Note: the PDK is modified. The flow below ran on ASAP7 with modified .lib files, in which the cells' delays, pin capacitances and power were randomly rescaled. The results are therefore not those of the original ASAP7. The other PDK files (.lef, .gds, wire RC) are unchanged.

[src/rtl/ball_pkg.sv]
// rtl/ball_pkg.sv - shared widths, state type and helpers for ball motion
package ball_pkg;

    localparam int FRAC_BITS = 6;
    localparam int POS_W     = 17;
    localparam int VEL_W     = 10;
    localparam int BALL_SIZE = 32;

    typedef enum logic {
        IDLE,
        ROLLING
    } ball_state_t;

    // The most negative code has no positive mirror, so reflection could
    // overflow; clamp it one step in.
    function automatic logic signed [VEL_W-1:0] sat_vel(input logic signed [VEL_W-1:0] v);
        logic signed [VEL_W-1:0] r;
        r = v;
        if (v[VEL_W-1] && (v[VEL_W-2:0] == '0)) begin
            r = {1'b1, {(VEL_W-2){1'b0}}, 1'b1};
        end
        return r;
    endfunction

endpackage

[src/rtl/ball_axis.sv]
// rtl/ball_axis.sv - one-axis combinational step: move, reflect, friction
module ball_axis
    import ball_pkg::*;
#(
    parameter int FRICTION_STEP = 1
) (
    input  logic        [POS_W-1:0] pos,
    input  logic signed [VEL_W-1:0] vel,
    input  logic        [POS_W-1:0] min_pos,
    input  logic        [POS_W-1:0] max_pos,
    input  logic                    fric_en,
    output logic        [POS_W-1:0] pos_next,
    output logic signed [VEL_W-1:0] vel_next
);

    localparam logic [VEL_W-1:0] STEP = VEL_W'(FRICTION_STEP);

    logic signed [POS_W:0]   sum;
    logic signed [VEL_W-1:0] vel_refl;
    logic        [VEL_W-1:0] vel_mag;

    always_comb begin
        // One extra signed bit so a step past zero reads as below min.
        sum      = $signed({1'b0, pos}) + $signed({{(POS_W + 1 - VEL_W){vel[VEL_W-1]}}, vel});
        pos_next = sum[POS_W-1:0];
        vel_refl = vel;
        if (sum < $signed({1'b0, min_pos})) begin
            pos_next = min_pos;
            vel_refl = -vel;
        end else if (sum > $signed({1'b0, max_pos})) begin
            pos_next = max_pos;
            vel_refl = -vel;
        end

        vel_mag  = vel_refl[VEL_W-1] ? $unsigned(-vel_refl) : $unsigned(vel_refl);
        vel_next = vel_refl;
        if (fric_en && (vel_refl != '0)) begin
            if (vel_mag <= STEP) begin
                vel_next = '0;
            end else if (vel_refl[VEL_W-1]) begin
                vel_next = vel_refl + $signed(STEP);
            end else begin
                vel_next = vel_refl - $signed(STEP);
            end
        end
    end

endmodule

[src/rtl/ball_move.sv]
// rtl/ball_move.sv - per-ball position/velocity registers, roll FSM and friction timer
module ball_move
    import ball_pkg::*;
#(
    parameter int INIT_X          = 100,
    parameter int INIT_Y          = 200,
    parameter int TABLE_LEFT      = 40,
    parameter int TABLE_TOP       = 40,
    parameter int TABLE_RIGHT     = 600,
    parameter int TABLE_BOTTOM    = 440,
    parameter int BALL_SIZE       = ball_pkg::BALL_SIZE,
    parameter int FRICTION_PERIOD = 4,
    parameter int FRICTION_STEP   = 1
) (
    input  logic                    clk,
    input  logic                    resetN,
    input  logic                    startOfFrame,
    input  logic                    hit,
    input  logic signed [VEL_W-1:0] hitVx,
    input  logic signed [VEL_W-1:0] hitVy,
    input  logic                    velLoad,
    input  logic signed [VEL_W-1:0] loadVx,
    input  logic signed [VEL_W-1:0] loadVy,
    output logic [10:0]             topLeftX,
    output logic [10:0]             topLeftY,
    output logic                    moving,
    output logic                    hitReady,
    output logic                    stopped
);

    localparam int CNT_W = (FRICTION_PERIOD > 1) ? $clog2(FRICTION_PERIOD) : 1;
    localparam logic [CNT_W-1:0] CNT_LAST = CNT_W'(FRICTION_PERIOD - 1);

    localparam logic [POS_W-1:0] MIN_X  = POS_W'(TABLE_LEFT << FRAC_BITS);
    localparam logic [POS_W-1:0] MIN_Y  = POS_W'(TABLE_TOP << FRAC_BITS);
    localparam logic [POS_W-1:0] MAX_X  = POS_W'((TABLE_RIGHT - BALL_SIZE) << FRAC_BITS);
    localparam logic [POS_W-1:0] MAX_Y  = POS_W'((TABLE_BOTTOM - BALL_SIZE) << FRAC_BITS);
    localparam logic [POS_W-1:0] INIT_PX = POS_W'(INIT_X << FRAC_BITS);
    localparam logic [POS_W-1:0] INIT_PY = POS_W'(INIT_Y << FRAC_BITS);

    ball_state_t             state_q, state_d;
    logic        [POS_W-1:0] pos_x_q, pos_x_d, pos_y_q, pos_y_d;
    logic signed [VEL_W-1:0] vel_x_q, vel_x_d, vel_y_q, vel_y_d;
    logic        [CNT_W-1:0] fric_cnt_q, fric_cnt_d;
    logic                    stopped_q, stopped_d;

    logic                    fric_en;
    logic        [POS_W-1:0] step_pos_x, step_pos_y;
    logic signed [VEL_W-1:0] step_vel_x, step_vel_y;
    logic signed [VEL_W-1:0] load_vx_sat, load_vy_sat, hit_vx_sat, hit_vy_sat;

    assign fric_en     = (fric_cnt_q == CNT_LAST);
    assign load_vx_sat = sat_vel(loadVx);
    assign load_vy_sat = sat_vel(loadVy);
    assign hit_vx_sat  = sat_vel(hitVx);
    assign hit_vy_sat  = sat_vel(hitVy);

    ball_axis #(.FRICTION_STEP(FRICTION_STEP)) u_axis_x (
        .pos      (pos_x_q),
        .vel      (vel_x_q),
        .min_pos  (MIN_X),
        .max_pos  (MAX_X),
        .fric_en  (fric_en),
        .pos_next (step_pos_x),
        .vel_next (step_vel_x)
    );

    ball_axis #(.FRICTION_STEP(FRICTION_STEP)) u_axis_y (
        .pos      (pos_y_q),
        .vel      (vel_y_q),
        .min_pos  (MIN_Y),
        .max_pos  (MAX_Y),
        .fric_en  (fric_en),
        .pos_next (step_pos_y),
        .vel_next (step_vel_y)
    );

    always_comb begin
        state_d    = state_q;
        pos_x_d    = pos_x_q;
        pos_y_d    = pos_y_q;
        vel_x_d    = vel_x_q;
        vel_y_d    = vel_y_q;
        fric_cnt_d = fric_cnt_q;
        stopped_d  = 1'b0;

        if (velLoad) begin
            // Collision override: the frame's motion is dropped this cycle.
            vel_x_d = load_vx_sat;
            vel_y_d = load_vy_sat;
            if ((load_vx_sat != '0) || (load_vy_sat != '0)) begin
                state_d    = ROLLING;
                fric_cnt_d = '0;
            end else begin
                state_d   = IDLE;
                stopped_d = (state_q == ROLLING);
            end
        end else if (hit && (state_q == IDLE) && ((hit_vx_sat != '0) || (hit_vy_sat != '0))) begin
            vel_x_d    = hit_vx_sat;
            vel_y_d    = hit_vy_sat;
            fric_cnt_d = '0;
            state_d    = ROLLING;
        end else if ((state_q == ROLLING) && startOfFrame) begin
            pos_x_d    = step_pos_x;
            pos_y_d    = step_pos_y;
            vel_x_d    = step_vel_x;
            vel_y_d    = step_vel_y;
            fric_cnt_d = fric_en ? '0 : fric_cnt_q + 1'b1;
            if ((step_vel_x == '0) && (step_vel_y == '0)) begin
                state_d   = IDLE;
                stopped_d = 1'b1;
            end
        end
    end

    always_ff @(posedge clk) begin
        if (!resetN) begin
            state_q    <= IDLE;
            pos_x_q    <= INIT_PX;
            pos_y_q    <= INIT_PY;
            vel_x_q    <= '0;
            vel_y_q    <= '0;
            fric_cnt_q <= '0;
            stopped_q  <= 1'b0;
        end else begin
            state_q    <= state_d;
            pos_x_q    <= pos_x_d;
            pos_y_q    <= pos_y_d;
            vel_x_q    <= vel_x_d;
            vel_y_q    <= vel_y_d;
            fric_cnt_q <= fric_cnt_d;
            stopped_q  <= stopped_d;
        end
    end

    assign topLeftX = pos_x_q[POS_W-1:FRAC_BITS];
    assign topLeftY = pos_y_q[POS_W-1:FRAC_BITS];
    assign moving   = (state_q == ROLLING);
    assign hitReady = (state_q == IDLE);
    assign stopped  = stopped_q;

endmodule
[config.mk]
export PLATFORM = asap7
export DESIGN_NAME = ball_move
export DESIGN_NICKNAME = d
export VERILOG_FILES = /design/src/rtl/ball_pkg.sv /design/src/rtl/ball_axis.sv /design/src/rtl/ball_move.sv
export SDC_FILE = /design/constraint.sdc
export NUM_CORES = 1
export LEC_CHECK = 0
export BC_NLDM_LIB_FILES = /design/modified/asap7sc7p5t_AO_RVT_FF_nldm_211120.lib /design/modified/asap7sc7p5t_INVBUF_RVT_FF_nldm_220122.lib /design/modified/asap7sc7p5t_OA_RVT_FF_nldm_211120.lib /design/modified/asap7sc7p5t_SIMPLE_RVT_FF_nldm_211120.lib /design/modified/asap7sc7p5t_SEQ_RVT_FF_nldm_220123.lib
export BUFFER_PORTS_ARGS = -buffer_cell BUFx2_ASAP7_75t_R
export CAP_MARGIN = 20
export CORE_AREA = 1 1 25.8 26
export CORNER = BC
export DETAILED_ROUTE_END_ITERATION = 16
export DIE_AREA = 0 0 26.8 27
export GPL_TIMING_DRIVEN = 0
export HOLD_SLACK_MARGIN = 2.0
export SETUP_SLACK_MARGIN = 20.0
export SYNTH_ARGS = -nofsm -noshare
export SYNTH_HDL_FRONTEND = slang
export SYNTH_SLANG_ARGS = --single-unit
[constraint.sdc]
# times in ps, capacitances in fF
create_clock -name clk -period 790 [get_ports clk]
set_input_delay 39.5 -clock clk [delete_from_list [all_inputs] [get_ports clk]]
set_output_delay 39.5 -clock clk [all_outputs]
set_load 10 [all_outputs]
[asap7_excerpts/config.mk]
# Excerpt of asap7/config.mk
# The design's config.mk overrides what is set with ?=.
export DONT_USE_CELLS          = *x1p*_ASAP7* *xp*_ASAP7*
export DONT_USE_CELLS          += SDF* ICG*
export IO_PLACER_H             ?= M4
export IO_PLACER_V             ?= M5
export PLACE_DENSITY ?= 0.60
export MIN_ROUTING_LAYER       ?= M2
export MIN_CLK_ROUTING_LAYER   ?= M4
export MAX_ROUTING_LAYER       ?= M7
[asap7_excerpts/tech.lef]
# Excerpt of asap7/lef/asap7_tech_1x_201209.lef
LAYER M1
  TYPE ROUTING ;
  DIRECTION VERTICAL ;
  PITCH 0.036 ;
  WIDTH 0.018 ;
END M1
LAYER M2
  TYPE ROUTING ;
  DIRECTION HORIZONTAL ;
  WIDTH 0.018 ;
  PITCH 0.045 0.036 ;
END M2
LAYER M3
  TYPE ROUTING ;
  DIRECTION VERTICAL ;
  PITCH 0.036 ;
  WIDTH 0.018 ;
END M3
LAYER M4
  TYPE ROUTING ;
  DIRECTION HORIZONTAL ;
  PITCH 0.048 ;
  WIDTH 0.024 ;
END M4
LAYER M5
  TYPE ROUTING ;
  DIRECTION VERTICAL ;
  PITCH 0.048 ;
  WIDTH 0.024 ;
END M5
LAYER M6
  TYPE ROUTING ;
  DIRECTION HORIZONTAL ;
  PITCH 0.064 ;
  WIDTH 0.032 ;
END M6
LAYER M7
  TYPE ROUTING ;
  DIRECTION VERTICAL ;
  PITCH 0.064 ;
  WIDTH 0.032 ;
  TYPE ROUTING ;
  DIRECTION VERTICAL ;
END M7
# Excerpt of asap7/lef/asap7sc7p5t_28_R_1x_220121a.lef
SITE asap7sc7p5t
  CLASS CORE ;
  SIZE 0.054 BY 0.270 ;
END asap7sc7p5t
[asap7_excerpts/setRC.tcl]
# Excerpt of asap7/setRC.tcl
# Resistance in kohm and capacitance in fF, per um of wire. Final timing uses extracted values instead.
set_layer_rc -layer M2 -resistance 4.62311E-02 -capacitance 1.84542E-01
set_layer_rc -layer M3 -resistance 3.63251E-02 -capacitance 1.53955E-01
set_layer_rc -layer M4 -resistance 2.03083E-02 -capacitance 1.89434E-01
set_layer_rc -layer M5 -resistance 1.93005E-02 -capacitance 1.71593E-01
set_layer_rc -layer M6 -resistance 1.18619E-02 -capacitance 1.76146E-01
set_layer_rc -layer M7 -resistance 1.25311E-02 -capacitance 1.47030E-01
set_wire_rc -signal -resistance 3.23151E-02 -capacitance 1.73323E-01
set_wire_rc -clock -resistance 5.13971E-02 -capacitance 1.44549E-01
[asap7_excerpts/modified/cells.lib]
/* modified .lib: these are not the original PDK's values */
/* An excerpt, not the whole library; the values are the modified ones that the flow read. Cells:
   for some kinds of gate, the type with the most instances after synthesis of the first run. Some
   cells of the worst setup path after synthesis of the first run are included. Delay tables are
   given for some arcs of that path, cut to the rows and columns near its slews and loads. Of an
   arc's conditions, only those that set its delay on the path are kept. The other tables are
   samples, cut to their first index points. All files have the units and conditions of the first.
   Everything else is left out. */
/* /design/modified/asap7sc7p5t_AO_RVT_FF_nldm_211120.lib (modified) */
library (asap7sc7p5t_AO_RVT_FF_nldm_211120) {
  delay_model : table_lookup;
  capacitive_load_unit (1,ff);
  leakage_power_unit : "1pW";
  time_unit : "1ps";
  voltage_unit : "1V";
  nom_voltage : 0.77;
  lu_table_template (delay_template_7x7_x1) {
    variable_1 : input_net_transition;
    variable_2 : total_output_net_capacitance;
  }
  cell (AO21x1_ASAP7_75t_R) {
    area : 0.08748;
    leakage_power () {
      value : 72.1733;
    }
    pin (Y) {
      direction : output;
      function : "(A1 * A2) + (B)";
    }
    pin (A1) {
      direction : input;
      capacitance : 0.570407;
    }
    pin (A2) {
      direction : input;
      capacitance : 0.583439;
    }
    pin (B) {
      direction : input;
      capacitance : 0.583706;
    }
  }
  cell (AOI22x1_ASAP7_75t_R) {
    area : 0.1458;
    pin (Y) {
      direction : output;
      function : "(!A1 * !B1) + (!A1 * !B2) + (!A2 * !B1) + (!A2 * !B2)";
      timing () {
        related_pin : "B1";
        timing_sense : negative_unate;
        timing_type : combinational;
        when : "(!A1 * A2 * B2)";
        cell_rise (delay_template_7x7_x1) {
          index_1 ("5, 10");
          index_2 ("0.72, 1.44");
          values ( \
            "8.8752, 10.6417", \
            "10.0484, 11.8198" \
          );
        }
      }
    }
    pin (A1) {
      direction : input;
      capacitance : 1.103;
    }
    pin (A2) {
      direction : input;
      capacitance : 1.22816;
    }
    pin (B1) {
      direction : input;
      capacitance : 1.01493;
    }
    pin (B2) {
      direction : input;
      capacitance : 1.14868;
    }
  }
}
/* /design/modified/asap7sc7p5t_INVBUF_RVT_FF_nldm_220122.lib (modified) */
library (asap7sc7p5t_INVBUF_RVT_FF_nldm_211120) {
  lu_table_template (delay_template_7x7_x1) {
    variable_1 : input_net_transition;
    variable_2 : total_output_net_capacitance;
  }
  power_lut_template (power_template_7x7_x1) {
    variable_1 : input_transition_time;
    variable_2 : total_output_net_capacitance;
  }
  cell (BUFx2_ASAP7_75t_R) {
    area : 0.0729;
    leakage_power () {
      value : 50.4476;
    }
    pin (Y) {
      direction : output;
      function : "A";
      internal_power () {
        related_pin : "A";
        rise_power (power_template_7x7_x1) {
          index_1 ("5, 10");
          index_2 ("1.44, 2.88, 5.76");
          values ( \
            "0.274875, 0.287419, 0.300732", \
            "0.266647, 0.27757, 0.290244" \
          );
        }
      }
    }
    pin (A) {
      direction : input;
      capacitance : 0.450093;
    }
  }
  cell (BUFx3_ASAP7_75t_R) {
    area : 0.08748;
    pin (Y) {
      direction : output;
      function : "A";
      timing () {
        related_pin : "A";
        timing_sense : positive_unate;
        timing_type : combinational;
        cell_fall (delay_template_7x7_x1) {
          index_1 ("5, 10");
          index_2 ("1.44, 2.88, 5.76, 11.52");
          values ( \
            "10.9578, 12.4071, 14.8519, 19.1698", \
            "12.4103, 13.8607, 16.2994, 20.619" \
          );
        }
      }
    }
    pin (A) {
      direction : input;
      capacitance : 0.54094;
    }
  }
  cell (INVx1_ASAP7_75t_R) {
    area : 0.04374;
    leakage_power () {
      value : 25.7668;
    }
    pin (Y) {
      direction : output;
      function : "!A";
      timing () {
        related_pin : "A";
        timing_sense : negative_unate;
        timing_type : combinational;
        cell_fall (delay_template_7x7_x1) {
          index_1 ("20, 40, 80");
          index_2 ("0.72, 1.44, 2.88");
          values ( \
            "6.02753, 8.22976, 11.6307", \
            "7.57433, 10.5435, 15.1424", \
            "9.40094, 13.3852, 19.457" \
          );
        }
      }
    }
    pin (A) {
      direction : input;
      capacitance : 0.512787;
    }
  }
}
/* /design/modified/asap7sc7p5t_OA_RVT_FF_nldm_211120.lib (modified) */
library (asap7sc7p5t_OA_RVT_FF_nldm_211120) {
  lu_table_template (delay_template_7x7_x1) {
    variable_1 : input_net_transition;
    variable_2 : total_output_net_capacitance;
  }
  cell (OA21x2_ASAP7_75t_R) {
    area : 0.10206;
    leakage_power () {
      value : 93.5305;
    }
    pin (Y) {
      direction : output;
      function : "(A1 * B) + (A2 * B)";
      timing () {
        related_pin : "B";
        timing_sense : positive_unate;
        timing_type : combinational;
        when : "(A1 * !A2)";
        cell_rise (delay_template_7x7_x1) {
          index_1 ("10, 20");
          index_2 ("1.44, 2.88, 5.76");
          values ( \
            "12.3399, 14.1754, 17.3282", \
            "13.6308, 15.4637, 18.6191" \
          );
        }
      }
    }
    pin (A1) {
      direction : input;
      capacitance : 0.513236;
    }
    pin (A2) {
      direction : input;
      capacitance : 0.538247;
    }
    pin (B) {
      direction : input;
      capacitance : 0.528146;
    }
  }
}
/* /design/modified/asap7sc7p5t_SIMPLE_RVT_FF_nldm_211120.lib (modified) */
library (asap7sc7p5t_SIMPLE_RVT_FF_nldm_250407) {
  lu_table_template (delay_template_7x7) {
    variable_1 : input_net_transition;
    variable_2 : total_output_net_capacitance;
  }
  power_lut_template (power_template_7x7) {
    variable_1 : input_transition_time;
    variable_2 : total_output_net_capacitance;
  }
  cell (AND2x2_ASAP7_75t_R) {
    area : 0.08748;
    cell_leakage_power : 37.4697;
    leakage_power () {
      value : 37.4697;
    }
    pin (Y) {
      direction : output;
      function : "(A * B)";
    }
    pin (A) {
      direction : input;
      capacitance : 0.492008;
    }
    pin (B) {
      direction : input;
      capacitance : 0.502;
    }
  }
  cell (AND5x2_ASAP7_75t_R) {
    area : 0.2916;
    pin (Y) {
      direction : output;
      function : "(A * B * C * D * E)";
      timing () {
        related_pin : "E";
        timing_sense : positive_unate;
        timing_type : combinational;
        cell_rise (delay_template_7x7) {
          index_1 ("5, 10");
          index_2 ("5.76, 11.52");
          values ( \
            "34.8233, 43.6374", \
            "35.6161, 44.4336" \
          );
        }
      }
    }
    pin (A) {
      direction : input;
      capacitance : 0.945368;
    }
    pin (B) {
      direction : input;
      capacitance : 0.903582;
    }
    pin (C) {
      direction : input;
      capacitance : 0.931239;
    }
    pin (D) {
      direction : input;
      capacitance : 0.902268;
    }
    pin (E) {
      direction : input;
      capacitance : 0.892072;
    }
  }
  cell (FAx1_ASAP7_75t_R) {
    area : 0.20412;
    cell_leakage_power : 71.2607;
    leakage_power () {
      value : 71.2607;
    }
    pin (CON) {
      direction : output;
      function : "(!A * !B) + (!A * !CI) + (!B * !CI)";
      timing () {
        related_pin : "CI";
        timing_sense : negative_unate;
        timing_type : combinational;
        when : "(!A * B)";
        cell_rise (delay_template_7x7) {
          index_1 ("5, 10");
          index_2 ("0.72, 1.44");
          values ( \
            "12.5316, 16.142", \
            "13.8572, 17.491" \
          );
        }
      }
    }
    pin (SN) {
      direction : output;
      function : "(A * B * !CI) + (A * !B * CI) + (!A * B * CI) + (!A * !B * !CI)";
    }
    pin (A) {
      direction : input;
      capacitance : 1.85938;
    }
    pin (B) {
      direction : input;
      capacitance : 2.0402;
    }
    pin (CI) {
      direction : input;
      capacitance : 1.50267;
    }
  }
  cell (NAND2x1_ASAP7_75t_R) {
    area : 0.08748;
    cell_leakage_power : 32.13;
    leakage_power () {
      value : 32.13;
    }
    pin (Y) {
      direction : output;
      function : "(!A) + (!B)";
      timing () {
        related_pin : "B";
        timing_sense : negative_unate;
        timing_type : combinational;
        cell_rise (delay_template_7x7) {
          index_1 ("10, 20, 40");
          index_2 ("0.72, 1.44");
          values ( \
            "4.99448, 6.34649", \
            "6.42957, 8.2176", \
            "8.53101, 10.8736" \
          );
        }
      }
    }
    pin (A) {
      direction : input;
      capacitance : 0.766076;
    }
    pin (B) {
      direction : input;
      capacitance : 0.76719;
    }
  }
  cell (NOR2x1_ASAP7_75t_R) {
    area : 0.08748;
    cell_leakage_power : 22.4777;
    leakage_power () {
      value : 22.4777;
    }
    pin (Y) {
      direction : output;
      function : "(!A * !B)";
      timing () {
        related_pin : "A";
        timing_sense : negative_unate;
        timing_type : combinational;
        cell_rise (delay_template_7x7) {
          index_1 ("5, 10");
          index_2 ("0.72, 1.44, 2.88");
          values ( \
            "8.30596, 10.6185, 15.1415", \
            "9.79789, 12.1842, 16.7298" \
          );
        }
      }
    }
    pin (A) {
      direction : input;
      capacitance : 0.860658;
    }
    pin (B) {
      direction : input;
      capacitance : 0.87231;
    }
  }
  cell (OR2x2_ASAP7_75t_R) {
    area : 0.08748;
    pin (Y) {
      direction : output;
      function : "(A) + (B)";
      timing () {
        related_pin : "A";
        timing_sense : positive_unate;
        timing_type : combinational;
        cell_fall (delay_template_7x7) {
          index_1 ("10, 20, 40");
          index_2 ("1.44, 2.88");
          values ( \
            "17.8061, 20.2612", \
            "20.041, 22.4971", \
            "23.4809, 26.0188" \
          );
        }
      }
    }
    pin (A) {
      direction : input;
      capacitance : 0.453554;
    }
    pin (B) {
      direction : input;
      capacitance : 0.451913;
    }
  }
  cell (OR3x1_ASAP7_75t_R) {
    area : 0.08748;
    cell_leakage_power : 41.4998;
    leakage_power () {
      value : 41.4998;
    }
    pin (Y) {
      direction : output;
      function : "(A) + (B) + (C)";
    }
    pin (A) {
      direction : input;
      capacitance : 0.516419;
    }
    pin (B) {
      direction : input;
      capacitance : 0.484418;
    }
    pin (C) {
      direction : input;
      capacitance : 0.510552;
    }
  }
  cell (TIELOx1_ASAP7_75t_R) {
    area : 0.04374;
    cell_leakage_power : 0.668569;
    leakage_power () {
      value : 0.668569;
    }
    pin (L) {
      direction : output;
      function : "0";
    }
  }
  cell (XNOR2x2_ASAP7_75t_R) {
    area : 0.16038;
    cell_leakage_power : 63.2897;
    leakage_power () {
      value : 63.2897;
    }
    pin (Y) {
      direction : output;
      function : "(A * B) + (!A * !B)";
      timing () {
        related_pin : "B";
        timing_sense : negative_unate;
        timing_type : combinational;
        when : "!A";
        cell_fall (delay_template_7x7) {
          index_1 ("5, 10, 20");
          index_2 ("1.44, 2.88, 5.76");
          values ( \
            "29.2264, 32.3141, 37.3728", \
            "30.6545, 33.7361, 38.7941", \
            "32.9278, 36.0109, 41.0803" \
          );
        }
      }
      internal_power () {
        related_pin : "B";
        rise_power (power_template_7x7) {
          index_1 ("5, 10");
          index_2 ("1.44, 2.88");
          values ( \
            "0.948132, 0.963095", \
            "0.939075, 0.953142" \
          );
        }
      }
    }
    pin (A) {
      direction : input;
      capacitance : 0.76839;
    }
    pin (B) {
      direction : input;
      capacitance : 0.720181;
    }
  }
}
/* /design/modified/asap7sc7p5t_SEQ_RVT_FF_nldm_220123.lib (modified) */
library (asap7sc7p5t_SEQ_RVT_FF_nldm_220123) {
  lu_table_template (delay_template_7x7) {
    variable_1 : input_net_transition;
    variable_2 : total_output_net_capacitance;
  }
  power_lut_template (passive_power_template_7x1) {
    variable_1 : input_transition_time;
  }
  cell (DFFHQNx1_ASAP7_75t_R) {
    area : 0.2916;
    leakage_power () {
      value : 135.628;
    }
    pin (QN) {
      direction : output;
      function : "IQN";
      timing () {
        related_pin : "CLK";
        timing_sense : non_unate;
        timing_type : rising_edge;
        cell_fall (delay_template_7x7) {
          index_1 ("5, 10");
          index_2 ("0.72, 1.44, 2.88");
          values ( \
            "38.0208, 42.231, 49.0473", \
            "39.8203, 44.0342, 50.8521" \
          );
        }
      }
    }
    pin (CLK) {
      direction : input;
      capacitance : 0.417608;
      internal_power () {
        when : "(!D * !QN)";
        fall_power (passive_power_template_7x1) {
          index_1 ("5, 10, 20");
          values ( \
            "0.766435, 0.760248, 0.754742" \
          );
        }
      }
    }
    pin (D) {
      direction : input;
      capacitance : 0.49708;
    }
    ff (IQN,IQNN) {
      clocked_on : "CLK";
      next_state : "!D";
    }
  }
}
(results with the modified .lib)
Use of the excerpt's cells after synthesis of the first run
{"cell": "BUFx2", "count": 115, "area_um2": 8.384}
{"cell": "AO21x1", "count": 85, "area_um2": 7.436}
{"cell": "INVx1", "count": 82, "area_um2": 3.587}
{"cell": "AND2x2", "count": 74, "area_um2": 6.474}
{"cell": "OA21x2", "count": 71, "area_um2": 7.246}
{"cell": "NAND2x1", "count": 66, "area_um2": 5.774}
{"cell": "XNOR2x2", "count": 62, "area_um2": 9.944}
{"cell": "OR3x1", "count": 56, "area_um2": 4.899}
{"cell": "DFFHQNx1", "count": 55, "area_um2": 16.038}
{"cell": "NOR2x1", "count": 46, "area_um2": 4.024}
{"cell": "OR2x2", "count": 29, "area_um2": 2.537}
{"cell": "BUFx3", "count": 15, "area_um2": 1.312}
{"cell": "AOI22x1", "count": 5, "area_um2": 0.729}
{"cell": "AND5x2", "count": 4, "area_um2": 1.166}
{"cell": "FAx1", "count": 4, "area_um2": 0.816}
{"cell": "TIELOx1", "count": 1, "area_um2": 0.044}
{"cell": "other types (33)", "count": 443, "area_um2": 59.122}
{"cell": "total", "count": 1213, "area_um2": 139.531}

Worst setup path after synthesis of the first run, arc by arc
Ideal clock, no wire load.
{"block": "synth_path_start", "path_kind": "register to register", "launch_clock_arrival_ps": 0.0}
{"cell": "DFFHQNx1", "pins": "CLK to QN", "edges": "rise to fall", "input_slew_ps": 0.0, "fanout": 2, "load_fF": 0.96, "cell_delay_ps": 37.6, "t_out_ps": 37.6}
{"cell": "BUFx2", "pins": "A to Y", "edges": "fall to fall", "input_slew_ps": 16.9, "fanout": 10, "load_fF": 6.82, "cell_delay_ps": 22.0, "t_out_ps": 59.6}
{"cell": "OR2x2", "pins": "A to Y", "edges": "fall to fall", "input_slew_ps": 17.9, "fanout": 1, "load_fF": 1.50, "cell_delay_ps": 19.7, "t_out_ps": 79.3}
{"cell": "FAx1", "pins": "CI to CON", "edges": "fall to rise", "input_slew_ps": 8.8, "fanout": 2, "load_fF": 1.23, "cell_delay_ps": 16.1, "t_out_ps": 95.4}
{"cell": "INVx1", "pins": "A to Y", "edges": "rise to fall", "input_slew_ps": 30.6, "fanout": 1, "load_fF": 0.98, "cell_delay_ps": 7.8, "t_out_ps": 103.2}
{"cell": "MAJx2", "pins": "C to Y", "edges": "fall to fall", "input_slew_ps": 9.5, "fanout": 2, "load_fF": 1.08, "cell_delay_ps": 18.7, "t_out_ps": 121.9}
{"cell": "OA21x2", "pins": "A2 to Y", "edges": "fall to fall", "input_slew_ps": 7.4, "fanout": 3, "load_fF": 2.06, "cell_delay_ps": 13.4, "t_out_ps": 135.3}
{"cell": "XNOR2x2", "pins": "B to Y", "edges": "fall to rise", "input_slew_ps": 6.9, "fanout": 4, "load_fF": 2.53, "cell_delay_ps": 26.9, "t_out_ps": 162.1}
{"cell": "XNOR2x2", "pins": "B to Y", "edges": "rise to fall", "input_slew_ps": 14.5, "fanout": 1, "load_fF": 0.41, "cell_delay_ps": 29.5, "t_out_ps": 191.6}
{"cell": "OR5x1", "pins": "D to Y", "edges": "fall to fall", "input_slew_ps": 7.2, "fanout": 1, "load_fF": 0.44, "cell_delay_ps": 30.2, "t_out_ps": 221.8}
{"cell": "OR5x1", "pins": "E to Y", "edges": "fall to fall", "input_slew_ps": 9.8, "fanout": 1, "load_fF": 1.05, "cell_delay_ps": 33.8, "t_out_ps": 255.6}
{"cell": "AO31x2", "pins": "A3 to Y", "edges": "fall to fall", "input_slew_ps": 13.2, "fanout": 10, "load_fF": 8.16, "cell_delay_ps": 24.6, "t_out_ps": 280.2}
{"cell": "OR3x1", "pins": "C to Y", "edges": "fall to fall", "input_slew_ps": 21.8, "fanout": 1, "load_fF": 0.54, "cell_delay_ps": 21.9, "t_out_ps": 302.1}
{"cell": "BUFx3", "pins": "A to Y", "edges": "fall to fall", "input_slew_ps": 7.8, "fanout": 9, "load_fF": 4.94, "cell_delay_ps": 15.0, "t_out_ps": 317.0}
{"cell": "NAND2x1", "pins": "B to Y", "edges": "fall to rise", "input_slew_ps": 10.3, "fanout": 2, "load_fF": 1.20, "cell_delay_ps": 5.9, "t_out_ps": 323.0}
{"cell": "XNOR2x2", "pins": "B to Y", "edges": "rise to fall", "input_slew_ps": 10.8, "fanout": 2, "load_fF": 2.52, "cell_delay_ps": 33.2, "t_out_ps": 356.1}
{"cell": "FAx1", "pins": "B to CON", "edges": "fall to rise", "input_slew_ps": 13.4, "fanout": 4, "load_fF": 3.25, "cell_delay_ps": 28.5, "t_out_ps": 384.7}
{"cell": "XNOR2x2", "pins": "A to Y", "edges": "rise to fall", "input_slew_ps": 49.6, "fanout": 1, "load_fF": 0.65, "cell_delay_ps": 37.1, "t_out_ps": 421.7}
{"cell": "XNOR2x2", "pins": "B to Y", "edges": "fall to rise", "input_slew_ps": 8.9, "fanout": 1, "load_fF": 0.72, "cell_delay_ps": 24.1, "t_out_ps": 445.9}
{"cell": "XNOR2x2", "pins": "B to Y", "edges": "rise to fall", "input_slew_ps": 8.3, "fanout": 1, "load_fF": 1.01, "cell_delay_ps": 29.3, "t_out_ps": 475.1}
{"cell": "AOI22x1", "pins": "B1 to Y", "edges": "fall to rise", "input_slew_ps": 9.0, "fanout": 2, "load_fF": 1.29, "cell_delay_ps": 11.2, "t_out_ps": 486.4}
{"cell": "OA21x2", "pins": "B to Y", "edges": "rise to rise", "input_slew_ps": 19.5, "fanout": 1, "load_fF": 0.89, "cell_delay_ps": 12.9, "t_out_ps": 499.2}
{"cell": "AND5x2", "pins": "E to Y", "edges": "rise to rise", "input_slew_ps": 5.3, "fanout": 2, "load_fF": 1.66, "cell_delay_ps": 28.6, "t_out_ps": 527.8}
{"cell": "AND4x1", "pins": "B to Y", "edges": "rise to rise", "input_slew_ps": 12.5, "fanout": 1, "load_fF": 0.54, "cell_delay_ps": 20.4, "t_out_ps": 548.2}
{"cell": "OA21x2", "pins": "A2 to Y", "edges": "rise to rise", "input_slew_ps": 9.1, "fanout": 1, "load_fF": 0.50, "cell_delay_ps": 10.6, "t_out_ps": 558.8}
{"block": "synth_path_end", "t_arrival_ps": 558.8, "required_time_ps": 772.5, "path_slack_ps": 213.7}

(results with the modified .lib)
==> metrics.cfg, run 1 <==
[pwr]
p_leak_nw = 63.5
irDropWorstVdd_mv = 1.22
power_density_nw_per_um2 = 4140

[cells_and_area]
num_antenna_cells = 0
synthToLayoutAreaGrowth_pct = 8.21
fill_cells = 2687
final_nets = 1335
drive_gt1_share_pct = 45.9
final_cell_mix = BUFx2, AO21x1, INVx1
finalNonFillerCells = 1471
final_common_cell = BUFx2

[cts]
cts-htree-levels = 2
clk_pin_slew_ps = 14
cts_made_buffers = 5
cts_tree = built
cts_hold_buf = 0
cts.repair.resized = 0
cts_root_buffer = BUFx8
cts_sinks = 55
clk_latency_ps = 35
clock_path_buffers = 2
postCtsSetupRepairBufs = 0

[place]
globalplace.congestion = 0.596
portBuffers = 64
dpl.cell_count = 1463
dp_hpwl_mm = 3.31
post-place-ws_ps = 173

[yosys]
syn_area_per_cell_um2 = 0.115
ys.warnings.count = 1
synth-seq-cells = 55
synth_area_um2 = 140
ys_seq_area_share_pct = 11.5
syn_inst = 1213
synth_async_sr_flop_share_pct = 0
synthDistinctLibCells = 49
ys.flop_type = DFFHQNx1

[global_route]
grt_pass1_vias = 10834
grt.total_usage_pct = 6.67
grt_max_degree = 18
grt-ovfl-total = 0
grt_pass1_wl_mm = 6.16

[sta]
skew_ps = 2.59
hold_viol_final = 0
fmax_ghz = 1.62
setup_ws_ps = 173
slew_headroom_pct = 79.5
finalCritPeriodShare_pct = 78.1
final.setup.tns_ps = 0
min_period_ps = 617
setup_viol = 0
rsz0062_at_grt = false
drv_slew = 0
tightest_slew_ps = 65.5

[min_path]
min_path_type = in2reg

[floorplanning]
io_pins = 70
num_rows = 92
die_w_um = 26.8
die_y_um = 27
dieArea_um2 = 724
core_area_um2 = 614
start_util_pct = 22.7

[setup_path]
critPathCaptureType = flip-flop
arrival_ps = 645
cp_max_fo = 10
crit_path_start_kind = flip-flop
crit_required_ps = 818
regToRegSetupSlack_ps = 173
critPathKind = reg2reg

[route]
drt-initial-drc-count = 300
route.detailed.drc = 0
wl_per_cell_um = 2.83
drt-pass1-iter-count = 4
num_vias = 12204
ant_nets = 0
viasPerCell = 8.30
drt-total-wl_mm = 4.16

[flow_run]
drv_cap = 0

[status]
run_status = completed

## path summary, 6_finish.rpt
check	start	endpoint	depth (start not counted)
worst max-delay path	vel_x_q[0]	stopped	24
worst min-delay path	loadVx[7]	vel_x_q[7]	3
worst max register to register	vel_x_q[0]	stopped	24
worst min register to register	fric_cnt_q[0]	fric_cnt_q[0]	2
## registers in the layout (all words and copies together), names as in the netlist
name        flops
pos_x_q        16
fric_cnt_q      2
moving          1
stopped         1
vel_x_q        10
vel_y_q        10
pos_y_q        15
## cells in the mapped netlist, types with 11 or more instances
cell | number | area (µm²)
BUFx2 | 115 | 8.38
AOI211x1 | 14 | 2.45
AO21x1 | 85 | 7.44
OA21x2 | 71 | 7.25
NOR2x1 | 46 | 4.02
BUFx3 | 15 | 1.31
OA31x2 | 16 | 3.50
AND2x2 | 74 | 6.47
AO22x1 | 12 | 1.57
INVx1 | 82 | 3.59
NAND2x1 | 66 | 5.77
AND3x1 | 61 | 5.34
AND4x1 | 29 | 2.96
NOR3x1 | 11 | 1.76
OA22x2 | 13 | 1.90
OAI21x1 | 21 | 2.45
OR4x1 | 31 | 3.16
OR5x1 | 13 | 1.52
XNOR2x2 | 62 | 9.94
DFFHQNx1 | 55 | 16.0
XOR2x2 | 24 | 3.85
OR2x2 | 29 | 2.54
AND5x1 | 12 | 1.40
AO221x1 | 28 | 4.08
OA211x2 | 60 | 7.00
OR3x1 | 56 | 4.90
AOI21x1 | 21 | 2.45
## through the flow
| step | power, W | utilization [%] | area (µm²) | hold slack, ps |
|---|---|---|---|---|
| floorplan | 0.000488 | - | 140 | 44.7 |
| global placement | 0.000548 | 24.4 | 150 | 59.6 |
| detailed placement | 0.000550 | 24.4 | 150 | 59.5 |
| CTS | 0.000622 | 24.6 | 151 | 19.3 |
| global route | 0.000644 | 24.6 | 151 | 19.1 |
| finish | 0.000624 | 24.6 | 151 | 20.6 |
## power by group
part           switching [W]  internal [W]  leakage, nW
logic               0.000229      0.000197         55.1
registers         0.00000439      0.000120         7.86
clock network      0.0000346     0.0000388        0.579
## routing by layer
metal	track usage (%)	routed length [µm]	up-vias
M7	0	0	-
M6	0	0	0
M5	1.23	89	0
M4	1.20	369	86
M3	14.7	2190	781
M2	14.9	1510	6814
M1	-	-	4523
## cell families (layout without fill, tap and decap cells)
| group | count (synthesis) | after routing | synth area share (%) |
|---|---|---|---|
| xor gates and xnor gates | 99 | 99 | 11.5 |
| DFF | 55 | 55 | 11.5 |
| other | 1 | 3 | 0.0313 |
| AOI/OAI and AO/OA | 392 | 392 | 35.5 |
| buffers and inverters | 219 | 291 | 10.2 |
| adders and majority gates | 6 | 6 | 0.773 |
| and+or+nand+nor | 441 | 441 | 30.5 |
## final cells by class
type	instances	area (µm²)	area share [%]
Clock buffer	6	0.948	0.628
Inverter	84	3.75	2.48
Sequential cell	55	16.0	10.6
Buffer	135	10.4	6.90
Timing Repair Buffer	64	4.67	3.09
Multi-Input combinational cell	938	109	72.4
Tap cell	184	5.37	3.55
Tie cell	3	0.131	0.0869
Clock inverter	2	0.394	0.261
## critical path, cell delays in order (launching register included)
cell and delay, ps:
DFFHQNx1 45, BUFx2 25, OR2x2 22, FAx1 17, INVx1 9, MAJx2 19, OA21x2 14, XNOR2x2 29
XNOR2x2 31, OR5x1 33, OR5x1 36, AO31x2 26, OR3x1 23, BUFx3 16, NAND2x1 8, XNOR2x2 35
FAx1 34, XNOR2x2 39, XNOR2x2 24, XNOR2x2 30, AOI22x1 12, OA21x2 13, AND5x2 29, AND4x1 23
OA21x2 12
No activity file was read; power rests on OpenSTA's default activity.
==> run 2: changes to the inputs <==
==> constraint.sdc (replaced) <==
# times in ps, capacitances in fF
create_clock -name clk -period 550 [get_ports clk]
set_input_delay 27.5 -clock clk [delete_from_list [all_inputs] [get_ports clk]]
set_output_delay 27.5 -clock clk [all_outputs]
set_load 10 [all_outputs]
(results with the modified .lib)
==> metrics.cfg, run 2 (synthesized netlist as in run 1, its figures left out) <==
[status]
run_status = completed  ; unchanged

[cts]
cts_tree = built  ; unchanged
cts_root_buffer = BUFx8  ; unchanged
cts-htree-levels = 2  ; unchanged
cts_hold_buf = 0  ; unchanged
clk_latency_ps = 36  ; was 35 ps
clk_pin_slew_ps = 14  ; about the same
cts_sinks = 55  ; unchanged
cts_made_buffers = 5  ; unchanged
clock_path_buffers = 2  ; unchanged

[setup_path]
path_depth = 25  ; was 24
critPathCaptureType = flip-flop  ; unchanged
regToRegSetupSlack_ps = 12  ; was 173 ps
cp_top_family = simple AND/OR/NAND/NOR gates  ; was XOR/XNOR gates
crit_path_top_delay_cell = DFFHQNx1  ; unchanged
arrival_ps = 566  ; was 645 ps
path_buf_inv = 5  ; was 3
worst_path_most_repeated_cell = XNOR2x2  ; unchanged
worstReg2RegStart = vel_x_q[0]  ; unchanged
crit_required_ps = 578  ; was 818 ps
critPathCapture = stopped  ; unchanged
cp_max_fo = 3  ; was 10
critPathKind = reg2reg  ; unchanged
crit_path_start_kind = flip-flop  ; unchanged
max_stage_delay_ps = 47  ; was 45 ps
r2r_cells = 25  ; was 24
reg2reg_to = stopped  ; unchanged
crit_start = vel_x_q[0]  ; unchanged

[floorplanning]
io_pins = 70  ; unchanged
dieArea_um2 = 724  ; unchanged
core_area_um2 = 614  ; unchanged
start_util_pct = 22.7  ; unchanged
die_w_um = 26.8  ; unchanged
die_y_um = 27  ; unchanged
num_rows = 92  ; unchanged

[global_route]
use_m3_pct = 14.7  ; unchanged
grt_max_degree = 20  ; was 18
grt_pass1_vias = 11002  ; was 10834
grt.total_usage_pct = 6.71  ; was 6.67%
grt.m4_usage_pct = 1.35  ; was 1.20%
grtUsagem2_pct = 14.8  ; was 14.9%
grt.busiest_layer = M2  ; unchanged
grt_pass1_wl_mm = 6.16  ; about the same
grt-ovfl-total = 0  ; unchanged

[sta]
skew_ps = 2.79  ; was 2.59 ps
final.setup.tns_ps = 0  ; unchanged
setup_ws_ps = 11.9  ; was 173 ps
drv_slew = 0  ; unchanged
finalCritPeriodShare_pct = 97.8  ; was 78.1%
hold_viol_final = 0  ; unchanged
setup_viol = 0  ; unchanged
fmax_ghz = 1.86  ; was 1.62 GHz
rsz0062_at_grt = true  ; was false
min_period_ps = 538  ; was 617 ps
slew_headroom_pct = 79.3  ; was 79.5%
tightest_slew_ps = 66.4  ; was 65.5 ps

[place]
portBuffers = 64  ; unchanged
post-place-ws_ps = -44.6  ; was 173 ps
dp_hpwl_mm = 3.29  ; was 3.31 mm
place_area_um2 = 150  ; about the same
globalplace.congestion = 0.596  ; about the same

[cells_and_area]
largest_reg_flops = 16  ; unchanged
final_cell_mix = BUFx2, AO21x1, INVx1  ; unchanged
regMostFlops = pos_x_q  ; unchanged
final_nets = 1363  ; was 1335
register_area_um2 = 16.1  ; was 16.0 µm²
synthToLayoutAreaGrowth_pct = 11.0  ; was 8.21%
top_regs = pos_x_q: 16 flops, pos_y_q: 15 flops  ; unchanged
drive_gt1_share_pct = 47.7  ; was 45.9%
final_common_cell = BUFx2  ; unchanged
fill_cells = 2698  ; was 2687
multi_input_area_um2 = 110  ; was 109 µm²
design_area_um2 = 155  ; was 151 µm²
num_antenna_cells = 0  ; unchanged

[route]
drt-pass1-iter-count = 4  ; unchanged
ant_nets = 0  ; unchanged
viasPerCell = 8.24  ; was 8.30
drt-initial-drc-count = 328  ; was 300
num_vias = 12346  ; was 12204
wl_per_cell_um = 2.77  ; was 2.83 µm
route.detailed.drc = 0  ; unchanged
drt-total-wl_mm = 4.16  ; about the same

[min_path]
min_path_type = in2reg  ; unchanged
hp-start = loadVx[7]  ; unchanged
whs_path_depth = 3  ; unchanged

[flow_run]
drv_cap = 0  ; unchanged

[pwr]
irDropWorstVdd_mv = 2.17  ; was 1.22 mV
p_leak_nw = 66.3  ; was 63.5 nW
power_density_nw_per_um2 = 6150  ; was 4140 nW/µm²

## run 2: tightest hold or removal path, stage by stage
cell	delay, ps
BUFx2	11
AOI21x1	8
AOI221x1	11
## run 2: power by group
| group | internal (W) | switching [W] |
|---|---|---|
| Clock | 0.0000833 | 0.0000523 |
| Sequential | 0.000172 | 0.00000607 |
| Combinational | 0.000305 | 0.000334 |
## run 2: area by class of cell
cell class / instances / share of cell area (%)
Clock inverter: 2 / 0.273
Clock buffer: 6 / 0.847
Multi-Input combinational cell: 938 / 70.8
Timing Repair Buffer: 92 / 4.67
Tap cell: 184 / 3.46
Sequential cell: 55 / 10.4
Inverter: 84 / 2.45
Buffer: 135 / 7.00
Tie cell: 3 / 0.0847
## run 2: per-stage QoR
stage | hold WS (ps) | utilization (%) | instances | power [W]
4_1_cts | 7.50 | 25.0 | 1491 | 0.000939
3_3_place_gp | 48.4 | 24.4 | 1463 | 0.000786
2_1_floorplan | 32.7 | - | 1215 | 0.000701
6_report | 9.27 | 25.2 | 1499 | 0.000953
3_5_place_dp | 48.5 | 24.4 | 1463 | 0.000788
5_1_grt | 8.69 | 25.2 | 1499 | 0.000983
## run 2: routing by layer
layer  share of wire (%)  wire length (µm)
M7                     0                 0
M6                     0                 0
M5                   2.4               101
M4                    10               419
M3                    52              2180
M2                    35              1460
## run 2: worst min-delay path by stage
stage | to | slack [ps]
2_1_floorplan | vel_y_q[5] | 33
3_3_place_gp | vel_x_q[7] | 48
3_5_place_dp | vel_x_q[7] | 48
4_1_cts | vel_x_q[7] | 8
5_1_grt | vel_x_q[7] | 9
6_report | vel_x_q[7] | 9
## run 2: repair_timing
action,CTS,global route
setup buffers,20,8
setup endpoints to repair,9,6
pin swaps,16,20
gates resized for setup,7,16
==> run 3: changes to the inputs <==
--- a/config.mk
+++ b/config.mk
@@ -8,12 +8,13 @@
 export BC_NLDM_LIB_FILES = /design/modified/asap7sc7p5t_AO_RVT_FF_nldm_211120.lib /design/modified/asap7sc7p5t_INVBUF_RVT_FF_nldm_220122.lib /design/modified/asap7sc7p5t_OA_RVT_FF_nldm_211120.lib /design/modified/asap7sc7p5t_SIMPLE_RVT_FF_nldm_211120.lib /design/modified/asap7sc7p5t_SEQ_RVT_FF_nldm_220123.lib
 export BUFFER_PORTS_ARGS = -buffer_cell BUFx2_ASAP7_75t_R
 export CAP_MARGIN = 20
-export CORE_AREA = 1 1 25.8 26
+export CORE_AREA = 1 1 16.8 17
 export CORNER = BC
 export DETAILED_ROUTE_END_ITERATION = 16
-export DIE_AREA = 0 0 26.8 27
+export DIE_AREA = 0 0 17.8 18
 export GPL_TIMING_DRIVEN = 0
 export HOLD_SLACK_MARGIN = 2.0
+export PLACE_DENSITY = 0.8
 export SETUP_SLACK_MARGIN = 20.0
 export SYNTH_ARGS = -nofsm -noshare
 export SYNTH_HDL_FRONTEND = slang
(results with the modified .lib)
==> metrics.cfg, run 3 (synthesized netlist as in run 1, its figures left out) <==
[setup_path]
crit_required_ps = 581  ; was 578 ps
cp_max_fo = 3  ; unchanged
critPathKind = reg2reg  ; unchanged
arrival_ps = 571  ; was 566 ps
reg2reg_to = moving  ; was stopped
worstReg2RegStart = vel_x_q[0]  ; unchanged
cp_top_family = simple AND/OR/NAND/NOR gates  ; unchanged
crit_path_start_kind = flip-flop  ; unchanged
crit_path_top_delay_cell = DFFHQNx1  ; unchanged
regToRegSetupSlack_ps = 10  ; was 12 ps
max_stage_delay_ps = 50  ; was 47 ps
r2r_cells = 27  ; was 25
path_buf_inv = 6  ; was 5
worst_path_most_repeated_cell = XNOR2x2  ; unchanged
critPathCaptureType = flip-flop  ; unchanged

[sta]
skew_ps = 3.99  ; was 2.79 ps
whs_ps = 4.40  ; was 9.27 ps
rsz0062_at_grt = true  ; unchanged
fmax_ghz = 1.85  ; was 1.86 GHz
hold_viol_final = 0  ; unchanged
min_period_ps = 540  ; was 538 ps
setup_viol = 0  ; unchanged
setup_ws_ps = 10.1  ; was 11.9 ps
final.setup.tns_ps = 0  ; unchanged
drv_slew = 0  ; unchanged
tightest_slew_ps = 65.9  ; was 66.4 ps
slew_headroom_pct = 79.4  ; was 79.3%
finalCritPeriodShare_pct = 98.2  ; was 97.8%

[cts]
clock_path_buffers = 2  ; unchanged
cts_tree = built  ; unchanged
cts_made_buffers = 5  ; unchanged
cts_root_buffer = BUFx4  ; was BUFx8
cts_sinks = 55  ; unchanged
cts-htree-levels = 2  ; unchanged
clk_pin_slew_ps = 22  ; was 14 ps
clk_latency_ps = 41  ; was 36 ps

[status]
run_status = completed  ; unchanged

[pwr]
power_density_nw_per_um2 = 5900  ; was 6150 nW/µm²
p_sw_share_pct = 42.6  ; was 41.2%
switchingPower_w = 0.000382  ; was 0.000393 W
intPower_w = 0.000515  ; was 0.000560 W
clkPwrFrac_pct = 10.3  ; was 14.2%
irDropWorstVdd_mv = 2.14  ; was 2.17 mV
pwr-share-seq_pct = 19.7  ; was 18.7%
combPwrFrac_pct = 70.0  ; was 67.1%
p_leak_nw = 65.7  ; was 66.3 nW

[cells_and_area]
num_antenna_cells = 0  ; unchanged
final_common_cell = BUFx2  ; unchanged
finalNonFillerCells = 1429  ; was 1499
register_area_um2 = 16.1  ; unchanged
regMostFlops = pos_x_q  ; unchanged
fill_cells = 1385  ; was 2698
largest_reg_flops = 16  ; unchanged
final_nets = 1361  ; was 1363
multi_input_area_um2 = 110  ; about the same
top_regs = pos_x_q: 16 flops, pos_y_q: 15 flops  ; unchanged
synthToLayoutAreaGrowth_pct = 8.86  ; was 11.0%
drive_gt1_share_pct = 47.4  ; was 47.7%
final_cell_mix = BUFx2, AO21x1, INVx1  ; unchanged

[place]
post-place-ws_ps = -38.9  ; was -44.6 ps
portBuffers = 64  ; unchanged
dp_hpwl_mm = 2.76  ; was 3.29 mm
globalplace.congestion = 0.623  ; was 0.596
dpl.cell_count = 1395  ; was 1463

[floorplanning]
start_util_pct = 56.5  ; was 22.7%
core_area_um2 = 247  ; was 614 µm²
dieArea_um2 = 320  ; was 724 µm²
io_pins = 70  ; unchanged
die_w_um = 17.8  ; was 26.8 µm
num_rows = 58  ; was 92
die_y_um = 18  ; was 27 µm

[min_path]
whs_path_depth = 3  ; unchanged
hp-start = loadVy[5]  ; was loadVx[7]
min_path_type = in2reg  ; unchanged
holdPathEnd = vel_y_q[5]  ; was vel_x_q[7]

[flow_run]
drv_cap = 0  ; unchanged

[route]
num_vias = 12408  ; was 12346
ant_nets = 0  ; unchanged
drt-initial-drc-count = 326  ; was 328
route.detailed.drc = 0  ; unchanged
drt-pass1-iter-count = 4  ; unchanged
wl_per_cell_um = 2.49  ; was 2.77 µm
viasPerCell = 8.68  ; was 8.24
drt-total-wl_mm = 3.55  ; was 4.16 mm

[global_route]
grt_pass1_wl_mm = 5.44  ; was 6.16 mm
grt_pass1_vias = 10813  ; was 11002
grt.total_usage_pct = 12.8  ; was 6.71%
grt-ovfl-total = 0  ; unchanged
grt_max_degree = 19  ; was 20

run 3: layout make-up:
type,count,area share [%]
sequential,55,10.6
clock inverter,2,0.278
buffer,135,7.12
multi-input combinational,938,72.1
tie,3,0.0864
inverter,84,2.50
tap,116,2.23
timing repair buffer,90,4.60
clock buffer,6,0.490
run 3: per-layer routing:
layer / vias up / routed length [µm] / global-route usage (%)
M3: 953 / 1890 / 28.6
M2: 6772 / 1200 / 28.6
M4: 111 / 372 / 1.58
M5: 0 / 99 / 2.77
M6: 0 / 0 / 0
M1: 4572 / - / -
M7: - / 0 / 0
run 3: worst max-delay path by stage:
| stage | startpoint | end | slack, ps | cells after the start |
|---|---|---|---|---|
| finish | vel_x_q[0] | moving | 10 | 27 |
| global route | vel_x_q[0] | moving | 2 | 27 |
| CTS | vel_y_q[1] | stopped | 9 | 25 |
| detailed placement | vel_y_q[1] | stopped | -39 | 20 |
| global placement | vel_y_q[1] | stopped | -37 | 20 |
| floorplan | vel_x_q[0] | stopped | -2 | 24 |
run 3: worst reg2reg max path: stages, from the launching register on:
cell      delay, ps
DFFHQNx1         50
BUFx6f           15
OR2x2            17
FAx1             16
INVx1             7
MAJx2            18
OA21x2           13
XNOR2x2          27
XNOR2x2          30
OR5x1            29
OR5x1            35
AO31x2           17
OR3x1            19
BUFx3            12
NAND2x1           6
XNOR2x2          34
FAx1             19
BUFx3            18
INVx2             5
NOR2x1            7
AO22x1           15
XNOR2x2          33
OA211x2          22
AND5x2           16
AND5x2           18
BUFx3            12
AO31x2           14
AOI21x1           7
run 3: repair_timing:
item | CTS | global route
pin swaps | 17 | 15
endpoints found under the setup margin | 7 | 4
resized for setup | 7 | 12
hold endpoints to repair | 1 | 0
hold buffers | 1 | 0
setup buffers | 17 | 8
run 3: power by group through the flow:
stage,logic [W],registers (W),clock network [W]
4_1_cts,0.000612,0.000177,0.0000920
3_3_place_gp,0.000593,0.000183,0
2_1_floorplan,0.000519,0.000183,0
3_5_place_dp,0.000598,0.000183,0
6_report,0.000628,0.000177,0.0000922
5_1_grt,0.000648,0.000177,0.0000957
run 3: through the flow:
stage / cell area, µm² / total power [W] / utilization, %
2_1_floorplan: 140 / 0.000701 / -
3_3_place_gp: 148 / 0.000777 / 59.8
6_report: 152 / 0.000897 / 61.5
4_1_cts: 151 / 0.000881 / 61.1
3_5_place_dp: 148 / 0.000781 / 59.8
5_1_grt: 152 / 0.000921 / 61.5
